**config.mk**
```make
export PLATFORM = ihp-sg13g2
export DESIGN_NAME = lstm_seq_ctrl
export DESIGN_NICKNAME = d
export VERILOG_FILES = /design/src/rtl/lstm_pkg.sv /design/src/rtl/lstm_seq_ctrl.sv
export SDC_FILE = /design/constraint.sdc
export NUM_CORES = 1
export LEC_CHECK = 0
export BUFFER_PORTS_ARGS = -buffer_cell sg13g2_buf_2
export CAP_MARGIN = 20
export CELL_PAD_IN_SITES_DETAIL_PLACEMENT = 0
export CELL_PAD_IN_SITES_GLOBAL_PLACEMENT = 1
export CORE_ASPECT_RATIO = 0.5
export CORE_MARGIN = 22
export CORE_UTILIZATION = 36
export CTS_CLUSTER_DIAMETER = 50
export DETAILED_ROUTE_END_ITERATION = 10
export GPL_ROUTABILITY_DRIVEN = 1
export PLACE_DENSITY_LB_ADDON = 0.1
export SLEW_MARGIN = 20
export SYNTH_ARGS = -nofsm -noshare
export SYNTH_HDL_FRONTEND = slang
export SYNTH_SLANG_ARGS = --single-unit
export TNS_END_PERCENT = 1
```
**constraint.sdc**
```tcl
create_clock -name clk -period 2.7 [get_ports clk]
set_input_delay 0.54 -clock clk [delete_from_list [all_inputs] [get_ports clk]]
set_output_delay 0.54 -clock clk [all_outputs]
set_load 0.05 [all_outputs]
```
**src/rtl/lstm_pkg.sv**
```systemverilog
// lstm_pkg: shared types and defaults for the lstm cell and its sequencer.
package lstm_pkg;
  localparam int DATA_W = 16;
  typedef enum logic [1:0] {IDLE, ISSUE, WAIT, EMIT} lstm_seq_state_t;
  typedef logic signed [DATA_W-1:0] sample_t;
endpackage

```
**src/rtl/lstm_seq_ctrl.sv**
```systemverilog
// lstm_seq_ctrl: one-sample-at-a-time sequencer closing the h/C recurrent loop around lstm.
module lstm_seq_ctrl
  import lstm_pkg::*;
#(
  parameter int WIDTH   = DATA_W,
  parameter int TIMEOUT = 1024,
  parameter int CNT_W   = 16
) (
  input  logic                    clk,
  input  logic                    rst,
  input  logic signed [WIDTH-1:0] s_x,
  input  logic                    s_first,
  input  logic                    s_last,
  input  logic                    s_valid,
  output logic                    s_ready,
  output logic signed [WIDTH-1:0] x_in,
  output logic                    x_valid,
  input  logic                    x_ready,
  output logic signed [WIDTH-1:0] h_in,
  output logic signed [WIDTH-1:0] C_in,
  input  logic signed [WIDTH-1:0] y_out,
  input  logic signed [WIDTH-1:0] C_out,
  input  logic                    y_valid,
  output logic signed [WIDTH-1:0] m_y,
  output logic                    m_last,
  output logic                    m_valid,
  input  logic                    m_ready,
  output logic [CNT_W-1:0]        step,
  output logic                    err_timeout
);
  localparam int TO_W = $clog2(TIMEOUT + 1);
  lstm_seq_state_t r_state;
  logic [TO_W-1:0] r_cnt;
  logic            r_last;
  logic            w_timeout;
  assign w_timeout = r_cnt == TO_W'(TIMEOUT - 1);
  always_ff @(posedge clk) begin
    if (rst) begin
      r_state     <= IDLE;
      r_cnt       <= '0;
      r_last      <= 1'b0;
      s_ready     <= 1'b0;
      x_in        <= '0;
      x_valid     <= 1'b0;
      h_in        <= '0;
      C_in        <= '0;
      m_y         <= '0;
      m_last      <= 1'b0;
      m_valid     <= 1'b0;
      step        <= '0;
      err_timeout <= 1'b0;
    end else begin
      case (r_state)
        IDLE: begin
          s_ready <= 1'b1;
          if (s_valid && s_ready) begin
            r_state <= ISSUE;
            s_ready <= 1'b0;
            x_valid <= 1'b1;
            x_in    <= s_x;
            r_last  <= s_last;
            if (s_first) begin
              h_in <= '0;
              C_in <= '0;
              step <= '0;
            end
          end
        end
        ISSUE: if (x_ready) begin
          r_state <= WAIT;
          x_valid <= 1'b0;
          r_cnt   <= '0;
        end
        WAIT: begin
          if (y_valid) begin
            r_state <= EMIT;
            h_in    <= y_out;
            C_in    <= C_out;
            m_y     <= y_out;
            m_last  <= r_last;
            m_valid <= 1'b1;
          end else if (w_timeout) begin
            // stalled cell: drop the result and restart the sequence from zero state
            r_state     <= IDLE;
            err_timeout <= 1'b1;
            h_in        <= '0;
            C_in        <= '0;
            step        <= '0;
            s_ready     <= 1'b1;
          end else begin
            r_cnt <= r_cnt + 1'b1;
          end
        end
        EMIT: if (m_ready) begin
          r_state <= IDLE;
          m_valid <= 1'b0;
          s_ready <= 1'b1;
          step    <= m_last ? '0 : (&step ? step : step + 1'b1);
        end
        default: r_state <= IDLE;
      endcase
    end
  end
endmodule

```
Word level (Yosys, flattened, before mapping) --
Index checks and enable logic that the tools add are counted.
Operators by class: reduce and logical (&&, ||, !) cells 18, $add $sub $neg 2, multiplexer cells 33, bitwise gates (word level) 1, equal/unequal tests 14
Operators with widths (number):
- two-way mux 16 bit | 9
- case mux 16 bit (2 select lines) | 2
- case mux 16 bit (3 select lines) | 1
- two-way mux 11 bit | 3
- case mux 11 bit (2 select lines) | 1
- adder 16 x 1 -> 16 bit, second input constant | 1
- inequality test 2 bit, second input constant | 8
- AND reduction 16 bit | 1
- AND reduction 4 bit | 4
- adder 11 x 1 -> 11 bit, second input constant | 1
- equality test 11 x 10 -> 1 bit, second input constant | 1
- two-way mux 2 bit | 5
- AND reduction 3 bit | 3
- two-way mux 1 bit | 8
- case mux 2 bit (4 select lines) | 1
- nonzero test 2 bit | 4
- AND reduction 7 bit | 1
- inequality test 3 bit, second input constant | 2
- equality test 2 bit, second input constant | 2
- case mux 1 bit (2 select lines) | 2
- AND reduction 2 bit | 2
- case mux 1 bit (3 select lines) | 1
- nonzero test 3 bit | 1
- equality test 2 x 1 -> 1 bit, second input constant | 1
- other kinds (3) | 3
Storage, ports and cells: flip-flop bits (word level) 99, output and inout bits 85, word-level logic and storage cells 81, bits of input ports 56

Logic depth before layout (Yosys ltp) --
Gate-level depths: netlist of run 1.
depth in word-level cells 5, mapped depth 8, gate-level depth less buffers 5

Worst setup path after synthesis of run 1 --
Ideal clock, no wire load.
kind input to register, start point input port y_valid, end point register step[13], stages 6, setup time 0.138 ns, path buffers 2, arrival time 1.298 ns, path slack 1.264 ns, required time 2.562 ns, cell sequence buf_1 nor3_1 a21o_2 buf_8 nand3_1 a221oi_1
Between the ends: word-level cells in the longest chain between the ends 2
Ends and longest elaborated chain:
- start, declared | RTL line lstm_seq_ctrl.sv:23 | input logic y_valid,
- inequality test 2 bit (no source line)
- AND reduction 7 bit (no source line)
- end signal, assigned | RTL line lstm_seq_ctrl.sv:98 | step <= m_last ? '0 : (&step ? step : step + 1'b1);
- end, declared | RTL line lstm_seq_ctrl.sv:28 | output logic [CNT_W-1:0] step,
No other way between the ends. A chain may end at the register's enable or synchronous reset.

Final worst setup path of run 1 --
start point register r_cnt[0], end point register step[8]
Between the ends: word-level cells in the longest chain between the ends 3
Ends and longest elaborated chain:
- start, declared | RTL line lstm_seq_ctrl.sv:33 | logic [TO_W-1:0] r_cnt;
- start signal, assigned | RTL line lstm_seq_ctrl.sv:91 | r_cnt <= r_cnt + 1'b1;
- equality test 11 x 10 -> 1 bit | RTL line lstm_seq_ctrl.sv:36 | assign w_timeout = r_cnt == TO_W'(TIMEOUT - 1);
- inequality test 2 bit (no source line)
- AND reduction 7 bit (no source line)
No other way between the ends.

==> run_results.csv, run 1 <==
group,metric,value,unit
sta,rsz0062_at_grt,"no",
placement,gp_congestion,0.5339,
final_layout,num_antenna_cells,0,
setup_path,end_kind,"flip-flop",
global_routing,grt_pass1_vias,4435,
final_layout,fillers,1411,
die,rows,28,
status,violations,"max-fanout violations",
power,vdd_drop_max,3.749,mV
placement,hpwlAfterDp,15.60,mm
final_layout,register_area,0.004850,mm2
clocking,clkTransAtPathRegs,30,ps
hold_path,hp-class,"reg -> reg",
sta,slew_viol_final,0,
placement,pre_cts_ws,960.2,ps
routing,drt_wl_total,19.30,mm
sta,drv_fanout,1,
sta,worst_pin_slew,365.4,ps
setup_path,worst-r2r-cell-count,7,
clocking,cts_max_path_buffers,2,
clocking,cts_tree,"done",
sta,timing.final.ws_setup,1091,ps
logic_synthesis,synth_area_per_cell,17.05,um2
die,die_x,263.8,um
logic_synthesis,synth-seq-area-share,55.77,%
routing,vias,4033,
setup_path,r2r_start,"r_cnt[0]",
setup_path,rr_endpoint,"step[8]",
logic_synthesis,synth_top_area_share,55.77,%
power,p_per_area,321.1,mW/mm2
clocking,postCtsResizedCells,0,
sta,fmax,621.7,MHz
placement,place_inst,751,
setup_path,cp-start-kind,"flip-flop",
die,tapcell.inserted,0,
clocking,postCtsSetupBuffers,0,
global_routing,antenna_found_initial,0,
final_layout,final_common_cell,"buf_2",
clocking,clockRootBuffer,"buf_8",
global_routing,grt.total_usage,6.445,%
routing,via_per_inst,5.164,
logic_synthesis,ys.warnings.count,1,
sta,fin_tns_setup,0,ps
logic_synthesis,synth_top_cell_by_area,"dfrbpq_1",
hold_path,hold_end,"r_cnt[10]",
clocking,htreeDepth,4,
final_layout,post_route_cells_drive_above_1_share,21.38,%
final_layout,multi_input_comb_area,0.003317,mm2
status,status,"complete, but fails checks",
global_routing,grt_pass1_wl,29.78,mm
sta,holdWs,277.3,ps
clocking,clkLatencyLatePin,300,ps
clocking,cts_hold_buf,0,
sta,hold_viol,0,
final_layout,syn2layout_area_growth,31.00,%
final_layout,final_cell_mix,"buf_2 (140), dfrbpq_1 (99), tiehi (99), nand2_1 (77), a21oi_1 (62)",
flow_run,drv_cap,0,
final_layout,fin_util,49.07,%
power,leakage,787.3,nW
routing,drtIter0Drc,193,
clocking,cts_buffers,17,
routing,wl_per_cell,24.71,um
clocking,clkSinkCount,99,
sta,period_share,59.57,%
sta,clock_skew,6.457,ps
global_routing,grt_max_degree,17,
sta,setup_viol,0,
logic_synthesis,ys.flop_type,"dfrbpq_1",
setup_path,cp_max_fo,8,
sta,period_minus_slack,1609,ps
routing,antenna_left,0,
hold_path,min_from,"r_cnt[10]",
logic_synthesis,synth.distinct_cells,36,
final_layout,final_nets,826,
global_routing,grt_overflow,0,
die,initial_core_util,37.46,%
die,die-area,0.04060,mm2
setup_path,arrival,1780,ps
routing,drc,0,
logic_synthesis,yosys-top-cells-area,"dfrbpq_1 (56%), a21oi_1 (6.5%), nand2_1 (6.4%), a21o_1 (5.0%), nor2_1 (3.1%)",
logic_synthesis,ys_seq_elements,99,
logic_synthesis,syn_area,0.008696,mm2
routing,drtPass1Iterations,4,
die,core,0.02322,mm2
setup_path,rrSetupSlack,1090,ps
hold_path,whs_path_depth,2,
setup_path,worstSetupPathType,"reg -> reg",
die,die_h,153.9,um
setup_path,required,2870,ps
placement,io_buffer_count,140,
logic_synthesis,syn_inst,510,
die,num_io_pins,141,
sta,relSlewSlack,85.43,%
final_layout,instances_no_fill,781,
through the flow:
step | area (um2) | power, W
5_1_grt | 11390 | 0.003782
2_1_floorplan | 9408 | 0.002237
3_3_place_gp | 10570 | 0.002321
6_report | 11390 | 0.003658
3_5_place_dp | 10570 | 0.002322
4_1_cts | 11390 | 0.003705
synth_stat cells, types with 3 or more instances:
| library cell | instances |
|---|---|
| and4_1 | 3 |
| buf_8 | 3 |
| a22oi_1 | 11 |
| buf_2 | 14 |
| nor4_1 | 5 |
| a21oi_1 | 62 |
| a221oi_1 | 3 |
| buf_1 | 20 |
| dfrbpq_1 | 99 |
| a21oi_2 | 3 |
| nand2b_1 | 5 |
| a21o_1 | 34 |
| or4_1 | 9 |
| nor3_1 | 9 |
| nand3_1 | 12 |
| nand4_1 | 17 |
| nor2_1 | 37 |
| nand2_1 | 77 |
| and2_1 | 21 |
| o21ai_1 | 26 |
| nand3b_1 | 4 |
| inv_1 | 18 |
how the worst max path moves through the flow:
stage	startpoint	to	slack (ps)	cells past startpoint
floorplan	y_valid	step[13]	1260	6
global placement	s_valid	step[8]	970	8
detailed placement	s_valid	step[8]	960	8
CTS	r_cnt[0]	C_in[15]	1060	7
global route	r_cnt[0]	step[8]	930	7
finish	r_cnt[0]	step[8]	1090	7
report_power, final:
group | switching (W) | internal (W) | total [W]
clock network | 0.000457 | 0.000901 | 0.00136
logic | 0.000169 | 0.0000788 | 0.000247
registers | 0.0000147 | 0.00204 | 0.00205
total | 0.000640 | 0.00302 | 0.00366
flip-flops by register name (all words and copies together) (netlist names):
signal / count
C_in: 16
err_timeout: 1
h_in: 16
m_last: 1
m_valid: 1
m_y: 16
r_cnt: 11
r_last: 1
r_state: 2
s_ready: 1
step: 16
x_in: 16
x_valid: 1
kinds of logic after synthesis:
group / share of synthesized area, %
buffers and inverters: 6.009
other: 0.08346
muxes: 0.2086
AOI/OAI and AO/OA: 16.69
and+or+nand+nor: 21.24
DFF: 55.77
area by class of cell:
cell class / count / area share [%]
flip-flops and latches: 99 / 42.57
multi-input cells: 351 / 29.11
repair buffers: 183 / 13.89
clock buffers: 17 / 6.577
tie cells: 99 / 6.307
inverters: 19 / 0.9237
clock inverters: 13 / 0.6211
critical path, cell delays in order (launching register included):
cell and delay (ps):
dfrbpq_1 250, nand3_1 220, nor3_2 260, a21oi_2 150, buf_1 140, buf_1 160, or4_1 220, a21oi_1 80
metal layers:
layer | vias to the layer above | wire length [um] | GRT usage [%]
Metal1 | 2273 | - | -
Metal2 | 1742 | 11470 | 16.80
Metal3 | 18 | 7698 | 9.774
Metal4 | 0 | 135 | 0
Metal5 | - | 0 | 0
Power figures use the tool's default switching activity.
==> run 2, diff against run 1 <==
==> constraint.sdc (replaced) <==
create_clock -name clk -period 1.4 [get_ports clk]
set_input_delay 0.28 -clock clk [delete_from_list [all_inputs] [get_ports clk]]
set_output_delay 0.28 -clock clk [all_outputs]
set_load 0.05 [all_outputs]
==> run 2 against run 1 <==
The run still ends with max-fanout violations unresolved. Design area rose by 3.2%. Clock-buffer cell count did not move. Global-route usage rose by 0.13 points. Critical endpoint unchanged. Utilization rose by 1.6 points. Cell count rose by 4.9%. Critical path depth did not move.
==> run_results.csv, run 2 (same netlist as run 1, synthesis figures left out) <==
group,metric,value,unit
status,status,"complete, but fails checks",
status,violations,"max-fanout violations",
final_layout,final_cell_mix,"buf_2 (148), tiehi (99), dfrbpq_1 (95), nand2_1 (77), buf_1 (69)",
setup_path,worstSetupPathType,"reg -> reg",
hold_path,whs_path_depth,3,
final_layout,syn2layout_area_growth,35.24,%
setup_path,end_kind,"flip-flop",
sta,hold_viol,0,
setup_path,crit_family,"simple AND/OR/NAND/NOR gates",
setup_path,required,1570,ps
final_layout,instances_no_fill,819,
clocking,cts_buffers,17,
clocking,cts_hold_buf,0,
global_routing,grt.total_usage,6.573,%
routing,drtIter0Drc,186,
setup_path,crit_buf_inv,2,
sta,clock_skew,7.493,ps
global_routing,grt_pass1_vias,4496,
placement,io_buffer_count,140,
final_layout,final_common_cell,"buf_2",
clocking,clkTransAtPathRegs,30,ps
final_layout,multi_input_comb_area,0.003331,mm2
die,initial_core_util,37.46,%
routing,via_per_inst,5.223,
clocking,htreeDepth,4,
final_layout,register_area,0.004857,mm2
routing,antenna_left,0,
power,p_per_area,603.3,mW/mm2
routing,drc,0,
sta,fin_tns_setup,0,ps
sta,drv_fanout,1,
die,core,0.02322,mm2
placement,hpwlAfterDp,16.16,mm
clocking,clockRootBuffer,"buf_8",
placement,gp_congestion,0.5311,
setup_path,worst-r2r-cell-count,7,
clocking,cts_max_path_buffers,2,
die,die_h,153.9,um
power,leakage,774.9,nW
setup_path,cp_max_fo,6,
die,die_x,263.8,um
setup_path,cp-start-kind,"flip-flop",
sta,relSlewSlack,90.24,%
final_layout,post_route_cells_drive_above_1_share,22.59,%
global_routing,antenna_found_initial,0,
sta,worst_pin_slew,244.7,ps
setup_path,crit_chain,"nand3b_1 > buf_1 > nor3_1 > a21oi_2 > buf_1 > or4_1 > a21oi_1",
setup_path,arrival,1460,ps
die,num_io_pins,141,
sta,fmax,773.6,MHz
flow_run,drv_cap,0,
clocking,clkSinkCount,99,
setup_path,crit_path_max_incr_delay,220,ps
sta,slew_viol_final,0,
clocking,clkLatencyLatePin,300,ps
final_layout,num_antenna_cells,0,
global_routing,grt_overflow,0,
die,tapcell.inserted,0,
final_layout,final_nets,864,
sta,rsz0062_at_grt,"yes",
sta,setup_viol,0,
die,die-area,0.04060,mm2
sta,period_minus_slack,1293,ps
hold_path,hp-class,"in -> reg",
setup_path,critPathSlowestCell,"or4_1",
routing,drt_wl_total,20.12,mm
routing,wl_per_cell,24.57,um
die,rows,28,
final_layout,fillers,1373,
sta,period_share,92.33,%
setup_path,cp.depth,7,
routing,drtPass1Iterations,4,
clocking,cts_tree,"done",
setup_path,path_common_cell,"buf_1",
global_routing,grt_max_degree,17,
routing,vias,4278,
placement,place_inst,787,
global_routing,grt_pass1_wl,30.41,mm
power,vdd_drop_max,7.611,mV
[run 2: cell types whose count changed in the layout (fill, tap and decap cells not counted), sizes merged]
cell	before	now
buf	200	238
[run 2: layout make-up]
cell class              count  share of cell area, %
repair buffers            221                  16.40
tie cells                  99                  6.109
clock inverters            13                 0.6017
flip-flops and latches     99                  41.30
inverters                  19                 0.8948
multi-input cells         351                  28.32
clock buffers              17                  6.372
[run 2: layer usage]
layer	routed length (um)	track usage [%]
Metal2	11770	17.13
Metal3	8262	9.967
Metal4	84	0.01079
Metal5	0	0
[run 2: path summary, 6_finish.rpt]
kind                                 from         to  slack (ps)
worst min register to register  r_cnt[10]  r_cnt[10]         270
worst max register to register   r_cnt[9]    step[8]         110
worst min-delay path              s_x[12]   x_in[12]         150
worst max-delay path             r_cnt[9]    step[8]         110
[run 2: through the flow]
step | util (%) | total power, W | area, um2 | worst slack [ps] | hold slack (ps)
3_3_place_gp | 46.88 | 0.004496 | 10880 | 52.55 | 264.9
3_5_place_dp | 46.88 | 0.004500 | 10880 | 40.78 | 265.1
4_1_cts | 50.41 | 0.007159 | 11700 | 17.90 | 120.7
2_1_floorplan | - | 0.004314 | 9408 | 33.69 | 251.7
5_1_grt | 50.66 | 0.007312 | 11760 | -11.64 | 117.3
6_report | 50.66 | 0.007096 | 11760 | 107.4 | 148.1
[run 2: power breakdown]
group          switching [W]  internal [W]
sequential         0.0000284       0.00393
clock               0.000888       0.00174
combinational       0.000336      0.000175
[run 2: worst reg2reg max path, stage delays in order, from the launching register on]
cell and delay (ps):
dfrbpq_2 200, nand3b_1 110, buf_1 120, nor3_1 180, a21oi_2 130, buf_1 140
or4_1 220, a21oi_1 70
[run 2: timing repair]
item | CTS | global route
setup buffers | 0 | 2
gates resized for setup | 0 | 8
setup endpoints to repair | 0 | 43
